===== config.mk =====
export PLATFORM = asap7
export DESIGN_NAME = jtbubl_snd_romcache
export DESIGN_NICKNAME = d
export VERILOG_FILES = /design/src/rtl/jtbubl_snd_romcache.sv
export SDC_FILE = /design/constraint.sdc
export NUM_CORES = 1
export LEC_CHECK = 0
export ABC_AREA = 1
export BUFFER_PORTS_ARGS = -buffer_cell BUFx4_ASAP7_75t_R
export CAP_MARGIN = 20
export CORE_MARGIN = 1
export CORE_UTILIZATION = 61
export CORNER = WC
export CTS_BUF_LIST = BUFx2_ASAP7_75t_R
export DETAILED_ROUTE_END_ITERATION = 12
export PLACE_DENSITY_LB_ADDON = 0.3
export SLEW_MARGIN = 5
export SYNTH_ARGS = -nofsm -noshare
export SYNTH_HDL_FRONTEND = slang
export SYNTH_SLANG_ARGS = --single-unit

===== constraint.sdc =====
# times in ps, capacitances in fF
create_clock -name clk -period 738 [get_ports clk]
set_clock_uncertainty 5 [all_clocks]
set_input_delay 110.7 -clock clk [delete_from_list [all_inputs] [get_ports clk]]
set_output_delay 110.7 -clock clk [all_outputs]
set_load 1 [all_outputs]

===== src/rtl/jtbubl_snd_romcache.sv =====
// Direct-mapped 16-line read cache between the sound Z80 ROM port and its SDRAM slot.
// Byte requests from the CPU become 16-bit word fetches; repeated reads hit locally.
`timescale 1ns/1ps

module jtbubl_snd_romcache (
  input  logic        clk,
  input  logic        snd_rstn,
  input  logic        flush,
  input  logic [14:0] rom_addr,
  input  logic        rom_cs,
  output logic [7:0]  rom_data,
  output logic        rom_ok,
  output logic [13:0] mem_addr,
  output logic        mem_cs,
  input  logic [15:0] mem_data,
  input  logic        mem_ok
);

  typedef enum logic [1:0] {IDLE, ISSUE, WAIT} state_t;
  state_t state_q, state_d;

  logic [15:0] line_valid;
  logic [9:0]  tag_mem  [16];
  logic [15:0] data_mem [16];

  logic [14:0] out_addr;
  logic [7:0]  out_data;
  logic        out_valid;
  logic [14:0] cap_addr;
  logic        discard;   // a flush hit the pending fill, so its data must not land

  logic [3:0]  rd_idx, fill_idx;
  logic        req, hit;
  logic        hit_load, start_miss, fill_done, fill_write;

  assign rd_idx   = rom_addr[4:1];
  assign fill_idx = cap_addr[4:1];
  assign rom_ok   = rom_cs & out_valid & (out_addr == rom_addr);
  assign rom_data = out_data;
  assign req      = rom_cs & ~rom_ok;
  assign hit      = line_valid[rd_idx] & (tag_mem[rd_idx] == rom_addr[14:5]);

  // NOTE: every always_comb output gets a default first so no path leaves it unassigned (no latch).
  always_comb begin
    state_d    = state_q;
    hit_load   = 1'b0;
    start_miss = 1'b0;
    fill_done  = 1'b0;
    fill_write = 1'b0;
    unique case (state_q)
      IDLE: begin
        if (req) begin
          if (hit) begin
            hit_load = ~flush;
          end else begin
            start_miss = 1'b1;
            state_d    = ISSUE;
          end
        end
      end
      // mem_ok is ignored here: it may still belong to the previous address
      ISSUE: state_d = WAIT;
      WAIT: begin
        if (mem_ok) begin
          fill_done  = 1'b1;
          fill_write = ~(discard | flush);
          state_d    = IDLE;
        end
      end
      default: state_d = IDLE;
    endcase
  end

  // NOTE: sequential state uses non-blocking assignments so all registers update from pre-edge values.
  always_ff @(posedge clk or negedge snd_rstn) begin
    if (!snd_rstn) state_q <= IDLE;
    else           state_q <= state_d;
  end

  always_ff @(posedge clk or negedge snd_rstn) begin
    if (!snd_rstn) begin
      mem_cs   <= 1'b0;
      mem_addr <= '0;
      cap_addr <= '0;
      discard  <= 1'b0;
    end else if (start_miss) begin
      mem_cs   <= 1'b1;
      mem_addr <= rom_addr[14:1];
      cap_addr <= rom_addr;
      discard  <= 1'b0;
    end else begin
      if (fill_done) mem_cs <= 1'b0;
      if (flush && state_q != IDLE) discard <= 1'b1;
    end
  end

  always_ff @(posedge clk or negedge snd_rstn) begin
    if (!snd_rstn)       line_valid <= '0;
    else if (flush)      line_valid <= '0;
    else if (fill_write) line_valid[fill_idx] <= 1'b1;
  end

  always_ff @(posedge clk or negedge snd_rstn) begin
    if (!snd_rstn) begin
      out_valid <= 1'b0;
      out_addr  <= '0;
      out_data  <= 8'hFF;
    end else if (flush) begin
      out_valid <= 1'b0;
    end else if (hit_load) begin
      out_valid <= 1'b1;
      out_addr  <= rom_addr;
      out_data  <= rom_addr[0] ? data_mem[rd_idx][15:8] : data_mem[rd_idx][7:0];
    end else if (fill_write) begin
      out_valid <= 1'b1;
      out_addr  <= cap_addr;
      out_data  <= cap_addr[0] ? mem_data[15:8] : mem_data[7:0];
    end
  end

  // NOTE: tag/data arrays carry no reset; the valid bits alone decide whether a line is usable.
  always_ff @(posedge clk) begin
    if (fill_write) begin
      tag_mem[fill_idx]  <= cap_addr[14:5];
      data_mem[fill_idx] <= mem_data;
    end
  end

endmodule


* Word-level counts from Yosys, hierarchy flattened
Memory sizes are Yosys's and may differ from the RTL's.
Cells that the tools add are included.
** Operators by class
- Magnitude comparators :: 3
- Equality and inequality tests :: 7
- Mux-type cells :: 35
- Bitwise gates (word level) :: 9
- Reductions and logical operators :: 11
** Operators by type and width (count)
- $mux 16 :: 2
- $mux 8 :: 4
- $mux 15 :: 2
- $mux 1 :: 21
- $or 16x16->16 :: 1
- $eq 15x15->1 :: 1
- $eq 10x10->1 :: 1
- $lt 4x5->1 const B :: 2
- $reduce_bool 2->1 :: 5
- $mux 2 :: 3
- $ne 2x2->1 const B :: 3
- $pmux 2 s3 :: 1
- $and 1x1->1 :: 4
- $bmux 1 s4 :: 1
- $demux 1 s4 :: 1
- $ge 4x1->1 const B :: 1
- $not 1->1 :: 3
- $reduce_and 3->1 :: 1
- $reduce_bool 3->1 :: 1
- $eq 2x1->1 const B :: 1
- $eq 2x2->1 const B :: 1
- $logic_and 1x1->1 :: 2
- $logic_not 2->1 :: 1
- $reduce_and 2->1 :: 1
- $or 1x1->1 :: 1
** Storage, ports and cells
- Register bits after elaboration :: 73
- RAM bits :: 416
- Input port bits :: 36
- Output and inout port bits :: 24
- Logic and storage cells :: 76
- Memories :: 2
** Memories
- data_mem :: words 16, bits a word 16, rd ports 1, clocked after memory_dff 0, wr ports 1, line 24 : logic [15:0] data_mem [16];
- tag_mem :: words 16, bits a word 10, rd ports 1, clocked after memory_dff 0, wr ports 1, line 23 : logic [9:0] tag_mem [16];

* Depth between registers and ports, before layout
Gate-level depths: netlist of the first run.
- Depth after elaboration :: 8
- Mapped depth :: 18
- Depth with buffers taken out :: 15

* Least setup slack after synthesis of the first run
No wires, ideal clock.
- Path type :: in2reg
- Start point :: in rom_addr[4]
- End point :: reg cap_addr[0]
- Setup time :: 38.1 ps
- Arrival :: 565.8 ps
- Required time :: 694.9 ps
- Path slack :: 129.1 ps
- Cell stages on the path :: 15
- Buffers on the path :: 4
- Cell sequence :: BUFx3 -> INVx1 -> BUFx3 -> BUFx4f -> OAI21x1 -> NOR2x1 -> NOR3x1 -> NOR2x1 -> NAND2x1 -> NOR2x1 -> NAND3x2 -> NAND2x2 -> BUFx3 -> NAND2x1 -> OAI21x1
** Between the ends
- Word-level cells in the longest chain between the ends :: 6
- Elaborated cells on any way between the ends :: 12
- Classes of those cells :: eq/ne (2); mux (5); bitwise (4); memory (1)
** RTL lines
- start: declaration :: line 9 : input logic [14:0] rom_addr,
- $mem_v2 16x10, or another cell as far along
- $eq 10x10->1, or another cell as far along :: line 41 : assign hit = line_valid[rd_idx] & (tag_mem[rd_idx] == rom_addr[14:5]);
- $and 1x1->1 / $not 1->1 (equally long branches) :: line 41, 40
- $mux 1 / $and 1x1->1 (equally long branches) :: line 53, 40
- $mux 1 * :: line 52 : if (req) begin
- $mux 1 * :: line 50 : unique case (state_q)
- end signal: assignment :: line 89 : cap_addr <= rom_addr;
- end: declaration :: line 29 : logic [14:0] cap_addr;
Mark *: on every way between the ends. The rest lies on a longest branch, timed or not. The select of a mux whose other input is x is not followed.
A chain may end at the register's enable or synchronous reset.

* Final worst setup path of the first run
- Start point :: reg state_q[1]
- End point :: mem tag_mem[15][7]
** Between the ends
- Word-level cells in the longest chain between the ends :: 4
** RTL lines
- start: declaration :: line 20 : state_t state_q, state_d;
- start signal: assignment :: line 77 : else state_q <= state_d;
- $eq 2x2->1 :: line 50
- $mux 1 :: line 50
- $mux 1 :: line 123 : if (fill_write) begin
- $mux 1 (not written as such) :: line 124 : tag_mem[fill_idx] <= cap_addr[14:5];
- end: declaration :: line 23
No other way between the ends.

==> impl_metrics.yaml, run 1 <==
clock_network:
  cts_tree: "built"
  clock_tree.root_cell: "BUFx2"
  post-cts-setup-buffers: 0
  clkSlewWorstSetupHoldPaths_ps: 39
  clock_latency_ps: 184
  clockBufferDepth: 3
  postCtsHoldBufs: 38
  htreeDepth: 3
  clock-sinks: 475
  cts_buffers: 84
timing:
  fin_tns_setup_ps: 0
  slew_violations: 0
  final-setup-viol-count: 0
  fin_crit_sh_pct: 92.85
  period_needed_ps: 685.3
  rsz0062_at_grt: "false"
  whs_ps: 28.95
  fmaxAchievable_mhz: 1459
  slew_headroom_pct: 4.173
  finalHoldViolations: 0
  worstMarginPinSlew_ps: 306.6
floorplan:
  die_h_um: 25.91
  start_util_pct: 61.51
  die_x_um: 25.91
  io_pins: 60
  rows: 88
  core-area_sq_um: 567.1
  die_area_sq_um: 671.5
grt:
  grt_pass1_wl_mm: 12.20
  grt_overflow: 0
  grt_pass1_vias: 22420
  track_usage_pct: 14.28
  grt_max_degree: 65
detailed_routing:
  vias: 24560
  drtIter0Drc: 526
  dr_wl_m4_um: 976
  wl_m2_mm: 2.704
  routedWlPerCell_um: 2.587
  dr_wl_m3_mm: 4.104
  drc_errors: 0
  finalWirelength_mm: 8.002
  drtPass1Iterations: 4
  ant_nets: 0
  viasPerCell: 7.939
critical_path:
  worst_setup_path_end_kind: "flip-flop"
  critPathTopFamily: "simple AND/OR/NAND/NOR gates"
  rrSetupSlack_ps: 53
  cpMaxStageDelayCell: "AND3x1"
  crit_type: "flip-flop to flip-flop"
  crit_fanout: 23
  start_kind: "flip-flop"
  critPathArrivalTime_ps: 844
  cp.required_ps: 897
  cpPeakStageDelay_ps: 179
  crit_path_cell_trace: "INVx1 -> AND3x1 -> AND3x1 -> BUFx3 -> AND3x1 -> BUFx2 -> NOR2x1 -> AO21x1"
  worst-path-buf-inv: 3
  crit_top_cell: "AND3x1"
synthesis:
  yosys_register_bits: 475
  seq_area_frac_synth_pct: 41.19
  synth-compound-area-share_pct: 31.05
  ys_warn_count: 1
  syn_inst: 2756
  synthesis.area_sq_um: 348.8
  ys_types: 36
  ys.flop_type: "DFFHQNx1"
  synthArstFlopShare_pct: 12.42
  synth_xor_area_share_pct: 0.1839
  syn_avg_cell_area_sq_um: 0.1266
  synth_adder_area_share_pct: 0
  yosys.area_share.simple_pct: 19.82
  synth_comb_area_leader: "compound AO/OA/AOI/OAI gates"
job:
  maxCapViolations: 0
final_layout:
  layout-drive-gt1-share_pct: 14.91
  insertedDiodeCount: 0
  area_delta_synth_final_pct: 5.262
  finalNetCount: 2900
pwr:
  power.density_nw_per_um2: 6618
  irDropWorstVdd_v: 0.001940
  cellLeakagePower_nw: 3951
placement:
  numPortBuffers: 59
  gp_congestion: 0.5879
  dp.final_hpwl_mm: 5.030
status:
  status: "complete, no violations"
min_path:
  hold_class: "input pin to asynchronous set/reset pin"
[where the power goes]
part	total [mW]	leakage, nW	switching (mW)	internal [mW]
logic	0.799	2290	0.364	0.433
clock network	0.353	132	0.215	0.138
registers	1.28	1530	0.200	1.08
[cell usage after synthesis, drive strengths merged, types with 6 or more instances]
cell / n / share of area [%]
AO21: 744 / 19
NOR2: 479 / 12
DFFHQN: 416 / 35
BUF: 258 / 5.8
AOI21: 178 / 6.0
NAND2: 156 / 3.9
INV: 155 / 2.0
OAI21: 138 / 4.6
DFFASRHQN: 59 / 6.4
AND2: 43 / 1.1
NAND3: 29 / 1.4
AOI22: 23 / 0.96
AND3: 18 / 0.45
OA21: 12 / 0.35
OR3: 10 / 0.25
NOR3: 8 / 0.41
OR2: 7 / 0.18
AO22: 6 / 0.23
[layer usage]
metal	vias up	share of wire, %	GRT usage [%]
M7	-	0	0
M6	0	0	0
M3	1699	51	30.87
M4	196	12	3.011
M1	9282	-	-
M5	2	2.7	2.890
M2	13380	34	32.33
[registers in the layout (all words and copies together), names as in the netlist]
signal	cells
state_q	2
cap_addr	1
line_valid	16
mem_addr	14
discard	1
mem_cs	1
rom_data	8
out_addr	15
tag_mem	160
data_mem	256
out_valid	1
[kinds of logic (layout without fill, tap and decap cells)]
group,count (synthesis),in the layout
AOI/OAI and AO/OA,1108,1108
xor gates and xnor gates,4,4
buffers and inverters,413,516
DFF,475,475
other,1,59
and+or+nand+nor,755,755
[cell type report]
class | count | area, sq um
clock buffer | 129 | 9.404
clock inverter | 10 | 0.7144
fill | 2949 | 199.9
inverter | 155 | 7.028
multi-input combinational | 1867 | 178.1
sequential | 475 | 143.7
tap | 176 | 5.132
tie | 59 | 2.581
timing repair buffer | 222 | 20.57
[cell usage in the layout (no fill, tap or decap), types with 2 or more instances in the layout]
cell,instances
AND2x2,43
AND3x1,18
AND4x1,3
AO21x1,744
AO22x1,6
AO32x1,2
AOI21x1,178
AOI22x1,23
BUFx2,237
BUFx3,18
BUFx4,57
BUFx5,16
BUFx6f,21
DFFASRHQNx1,59
DFFHQNx1,416
INVx1,150
INVx2,7
INVx3,3
INVx5,2
NAND2x1,155
NAND3x1,28
NOR2x1,479
NOR3x1,7
OA21x2,12
OAI21x1,138
OAI22x1,3
OR2x2,7
OR3x1,10
OR4x1,2
TIEHIx1,59
XNOR2x2,2
XOR2x2,2
[stage by stage]
stage | power [mW] | utilization [%] | worst slack, ps | area (sq um) | instances
3_3_place_gp | 2.073 | 62.10 | 22.28 | 352.2 | 2888
3_5_place_dp | 2.089 | 62.10 | 13.38 | 352.2 | 2888
2_1_floorplan | 1.977 | - | 129.1 | 351.4 | 2814
4_1_cts | 2.424 | 64.39 | 61.44 | 365.1 | 3065
6_report | 2.430 | 64.75 | 52.74 | 367.2 | 3093
5_1_grt | 2.507 | 64.75 | 40.31 | 367.2 | 3093
[worst register-to-register path: stages, from the launching register on]
cell and delay (ps):
DFFASRHQNx1 120, INVx1 24, AND3x1 46, AND3x1 58
BUFx3 77, AND3x1 185, BUFx2 100, NOR2x1 22
AO21x1 35
[worst paths after layout]
check	start	end	depth (start not counted)
worst max-delay path	state_q[1]	tag_mem[15][7]	8
worst min-delay path	snd_rstn	mem_addr[0]	5
worst max register to register	state_q[1]	tag_mem[15][7]	8
worst min register to register	mem_cs	mem_cs	1
max in group asynchronous	snd_rstn	state_q[0]	5
min in group clk	mem_data[7]	data_mem[10][7]	4
No activity file was read; power rests on OpenSTA's default activity.
==> run 2, diff against run 1 <==
Settings changed: ABC_AREA 1 to 0.
==> impl_metrics.yaml, run 2 <==
final_layout:
  layout_common_cells: "DFFHQNx1 (416), NAND2x1 (413), AO21x1 (311)"
  fin_cells: 2929
  insertedDiodeCount: 0
  stdcell_area_sq_um: 350.8
  multiInputGateArea_sq_um: 163.0
  seq_area_sq_um: 143.7
  largest_register_ffs: 256
  utilization_pct: 64.47
  finalNetCount: 2736
  layout-drive-gt1-share_pct: 31.74
  reg_top3: "data_mem x256, tag_mem x160, line_valid x16"
  area_delta_synth_final_pct: 4.400
  fillCellCount: 2827
  final_common_cell: "DFFHQNx1"
  regMostFlops: "data_mem"
synthesis:
  synth-compound-area-share_pct: 26.06
  synth.top_cell.area_share_pct: 36.10
  syn_avg_cell_area_sq_um: 0.1281
  syn_inst: 2624
  synth_xor_area_share_pct: 0.6682
  yosys_register_bits: 475
  synth.area.top_cells: "DFFHQNx1 (36%), NAND2x1 (11%), AO21x1 (8.1%)"
  ys.flop_type: "DFFHQNx1"
  synthArstFlopShare_pct: 12.42
  synth_top_area_cell: "DFFHQNx1"
  ys_types: 41
  seq_area_frac_synth_pct: 42.76
  synthesis.area_sq_um: 336.0
  yosysMostFrequentCell: "DFFHQNx1"
  synth_adder_area_share_pct: 0
  yosys.area_share.simple_pct: 21.77
  synth_comb_area_leader: "compound AO/OA/AOI/OAI gates"
  ys_warn_count: 1
  synth_commonest_cells: "DFFHQNx1 (416), NAND2x1 (413), AO21x1 (311)"
min_path:
  hold_class: "input pin to flip-flop"
placement:
  gp_congestion: 0.5864
  placed_area_sq_um: 336.9
  dp.final_hpwl_mm: 4.921
  numPortBuffers: 59
  placed_cells: 2735
pwr:
  total_power_mw: 2.037
  cellLeakagePower_nw: 4154
  power.density_nw_per_um2: 5807
  irDropWorstVdd_v: 0.001727
detailed_routing:
  routedWlPerCell_um: 2.656
  drc_errors: 0
  drtPass1Iterations: 4
  vias: 24420
  viasPerCell: 8.339
  drtIter0Drc: 628
  ant_nets: 0
  finalWirelength_mm: 7.780
clock_network:
  cts_tree: "built"
  cts_buffers: 84
  clkSlewWorstSetupHoldPaths_ps: 44
  clock-sinks: 475
  clock_tree.root_cell: "BUFx2"
  clock_latency_ps: 179
  htreeDepth: 3
  clockBufferDepth: 3
timing:
  slew_headroom_pct: 9.596
  period_needed_ps: 701.8
  slew_violations: 0
  fmaxAchievable_mhz: 1425
  finalHoldViolations: 0
  rsz0062_at_grt: "false"
  final-setup-viol-count: 0
  worstMarginPinSlew_ps: 289.3
  fin_tns_setup_ps: 0
  fin_crit_sh_pct: 95.09
grt:
  track_usage_pct: 14.23
  grt_max_degree: 101
  grt_overflow: 0
  grt_pass1_vias: 21470
  grt_pass1_wl_mm: 11.70
job:
  maxCapViolations: 0
critical_path:
  crit_type: "flip-flop to primary output"
  cpMaxStageDelayCell: "DFFASRHQNx1"
  critPathArrivalTime_ps: 586
  worst-path-buf-inv: 2
  crit_path_cell_trace: "XOR2x2 -> AND4x1 -> AND5x1 -> NAND2x1 -> OR4x1 -> INVx1 -> BUFx4"
  start_kind: "flip-flop"
  cpPeakStageDelay_ps: 105
  worst_setup_path_end_kind: "primary output"
  crit_fanout: 3
  cp.required_ps: 622
  critPathTopFamily: "simple AND/OR/NAND/NOR gates"
floorplan:
  rows: 86
  io_pins: 60
  core-area_sq_um: 544.2
  start_util_pct: 61.75
  die_h_um: 25.47
  die_area_sq_um: 648.7
  die_x_um: 25.47
status:
  status: "complete, no violations"
[run 2: changes by cell type in the layout (fill, tap and decap cells not counted), sizes merged, moves of 25 or more]
cell / previous run / this run
OA21: 12 / 257
NOR2: 479 / 94
AND3: 18 / 140
NAND2: 156 / 413
AOI21: 178 / 5
OR3: 10 / 86
OAI21: 138 / 27
AOI221: 0 / 25
NAND3: 29 / 1
OA211: 0 / 176
BUF: 351 / 319
AO21: 744 / 311
INV: 165 / 225
[run 2: worst paths after layout]
| kind | from | endpoint | slack (ps) | cells after the start |
|---|---|---|---|---|
| setup reg to reg | state_q[1] | data_mem[2][12] | 65 | 8 |
| hold / removal | mem_data[12] | data_mem[13][12] | 20 | 3 |
| setup / recovery | out_addr[9] | rom_ok | 36 | 7 |
| max in group asynchronous | snd_rstn | rom_data[0] | 623 | 5 |
| hold reg to reg | line_valid[3] | line_valid[3] | 81 | 1 |
| min in group asynchronous | snd_rstn | out_addr[6] | 30 | 5 |
[run 2: power by group]
| part | switching (mW) | internal [mW] |
|---|---|---|
| Combinational | 0.293 | 0.349 |
| Sequential | 0.125 | 0.916 |
| Clock | 0.214 | 0.135 |
[run 2: cells by family (layout without fill, tap and decap cells)]
logic type,after synthesis,count (layout)
buffers and inverters,469,544
XOR/XNOR,14,14
AND/OR/NAND/NOR,830,830
AO/OA/AOI/OAI,835,835
other,1,59
flip-flops,475,475
[run 2: per-stage QoR]
stage          setup WS (ps)  hold slack (ps)
4_1_cts                31.52            1.540
3_3_place_gp           20.65            81.25
3_5_place_dp           12.46            81.79
2_1_floorplan          123.3            62.86
5_1_grt                3.743           0.8097
6_report               36.25            20.42
[run 2: layout make-up]
cell class	instances	share of cell area, %
multi-input cells	1679	46.45
flip-flops and latches	475	40.95
repair buffers	193	4.933
clock buffers	126	2.618
inverters	208	2.610
well taps	172	1.430
tie cells	59	0.7356
clock inverters	17	0.2660
[run 2: worst reg2reg max path, stage delays in order (launching register included)]
cell,delay (ps)
DFFASRHQNx1,115
INVx1,35
AND3x1,49
AND3x1,53
AND3x1,93
BUFx2,134
AND2x2,106
NOR2x1,36
AO21x1,38
[run 2: routing by layer]
metal | vias to the layer above | global-route usage, % | wire, um
M3 | 2108 | 27.53 | 3573
M4 | 200 | 4.299 | 1338
M5 | 6 | 2.744 | 160
M2 | 13170 | 35.16 | 2700
M6 | 0 | 0 | 6
M1 | 8939 | - | -
M7 | - | 0 | 0
[run 2: timing repair]
| action | 4_1_cts | 5_1_grt |
|---|---|---|
| hold buffers | 44 | 7 |
| hold endpoints to repair | 224 | 11 |
| setup buffers | 0 | 0 |
==> run 3, diff against run 2 <==
Settings changed: SETUP_SLACK_MARGIN set to 50.0.
==> impl_metrics.yaml, run 3 (synthesized netlist as in run 2, its figures left out) <==
pwr:
  irDropWorstVdd_v: 0.001724
  cellLeakagePower_nw: 4156
  power.density_nw_per_um2: 5809
  total_power_mw: 2.038
critical_path:
  critPathArrivalTime_ps: 571
  start_kind: "flip-flop"
  endpoint: "rom_ok"
  cp.required_ps: 622
  r2r-start: "state_q[1]"
  cp-startpoint: "out_addr[9]"
  worst_setup_path_end_kind: "primary output"
  rrSetupSlack_ps: 69
  r2r-end: "data_mem[2][12]"
  ff2ff_path_depth: 8
  crit_type: "flip-flop to primary output"
  crit_fanout: 2
status:
  status: "complete, no violations"
detailed_routing:
  routedWlPerCell_um: 2.657
  vias: 24400
  drtPass1Iterations: 4
  dr_wl_m3_mm: 3.581
  drtIter0Drc: 600
  wl_m2_mm: 2.716
  viasPerCell: 8.327
  ant_nets: 0
  finalWirelength_mm: 7.785
  drc_errors: 0
  dr_wl_m4_mm: 1.325
clock_network:
  cts_tree: "built"
  clockBufferDepth: 3
  clkSlewWorstSetupHoldPaths_ps: 45
  htreeDepth: 3
  clock-sinks: 475
  cts_buffers: 84
  clock_latency_ps: 179
  clock_tree.root_cell: "BUFx2"
timing:
  slew_violations: 0
  fin_tns_setup_ps: 0
  rsz0062_at_grt: "true"
  slew_headroom_pct: 7.308
  period_needed_ps: 687.2
  fmaxAchievable_mhz: 1455
  final-setup-viol-count: 0
  finalHoldViolations: 0
  fin_crit_sh_pct: 93.11
  worstMarginPinSlew_ps: 296.6
floorplan:
  rows: 86
  start_util_pct: 61.75
  die_h_um: 25.47
  io_pins: 60
  die_area_sq_um: 648.7
  core-area_sq_um: 544.2
  die_x_um: 25.47
grt:
  grt.m2_usage_pct: 35.11
  grt_overflow: 0
  track_usage_pct: 14.24
  grt_busiest_layer: "M2"
  grt_pass1_vias: 21520
  m3_usage_pct: 27.57
  grt_max_degree: 101
  m4_usage_pct: 4.311
  grt_pass1_wl_mm: 11.70
final_layout:
  layout_common_cells: "DFFHQNx1 (416), NAND2x1 (413), AO21x1 (311)"
  area_delta_synth_final_pct: 4.426
  largest_register_ffs: 256
  layout-drive-gt1-share_pct: 31.76
  fillCellCount: 2821
  insertedDiodeCount: 0
  finalNetCount: 2737
  final_common_cell: "DFFHQNx1"
  stdcell_area_sq_um: 350.9
  regMostFlops: "data_mem"
  reg_top3: "data_mem x256, tag_mem x160, line_valid x16"
placement:
  numPortBuffers: 59
  placed_area_sq_um: 336.9
  dp.final_hpwl_mm: 4.921
  gp_congestion: 0.5864
min_path:
  hold_class: "input pin to flip-flop"
job:
  maxCapViolations: 0
run 3: metal layers:
| layer | up-vias | share of wire (%) |
|---|---|---|
| M1 | 8941 | - |
| M2 | 13190 | 35 |
| M3 | 2070 | 46 |
| M4 | 192 | 17 |
| M5 | 4 | 2.1 |
| M6 | 0 | 0.013 |
| M7 | - | 0 |
run 3: worst min path at each step:
stage / start / to / slack, ps / cells past startpoint
floorplan: snd_rstn / rom_data[0] / 63 / 0
global placement: line_valid[12] / line_valid[12] / 81 / 1
detailed placement: line_valid[7] / line_valid[7] / 82 / 1
CTS: rom_addr[6] / out_addr[6] / 2 / 3
global route: mem_data[5] / data_mem[9][5] / 0.8 / 3
finish: mem_data[12] / data_mem[13][12] / 20 / 3
run 3: power breakdown:
| part | leakage, nW | switching (mW) | internal, mW |
|---|---|---|---|
| clock network | 129 | 0.215 | 0.135 |
| registers | 1420 | 0.125 | 0.916 |
| logic | 2610 | 0.293 | 0.350 |
| total | 4160 | 0.633 | 1.40 |
run 3: layout make-up:
cell class	instances	area (sq um)	share of cell area (%)
multi-input combinational	1679	163.0	46.44
clock buffer	126	9.185	2.618
clock inverter	17	0.9331	0.2659
sequential	475	143.7	40.94
timing repair buffer	194	17.39	4.957
inverter	208	9.156	2.609
tap	172	5.016	1.429
tie	59	2.581	0.7354
run 3: timing repair:
item / in CTS / in global routing
endpoints found under the hold margin: 224 / 11
gates cloned: 0 / 0
setup buffers: 1 / 0
hold buffers: 44 / 7
pin swaps: 4 / 2
endpoints found under the setup margin: 1 / 1
run 3: through the flow:
step                utilization [%]  worst slack, ps  hold slack (ps)  std cells
finish                        64.48            50.83            20.26       2930
global route                  64.48            20.68           0.8097       2930
CTS                           64.39            44.21            1.540       2923
detailed placement            61.90            12.46            81.79       2735
global placement              61.90            20.65            81.25       2735
floorplan                         -            123.3            62.86       2682
run 3: worst max-delay path: stages (launching register included):
cell,delay [ps]
DFFASRHQNx1,106
XOR2x2,58
AND4x1,41
AND5x1,60
NAND2x1,17
OR4x1,60
INVx1,21
BUFx4f,27
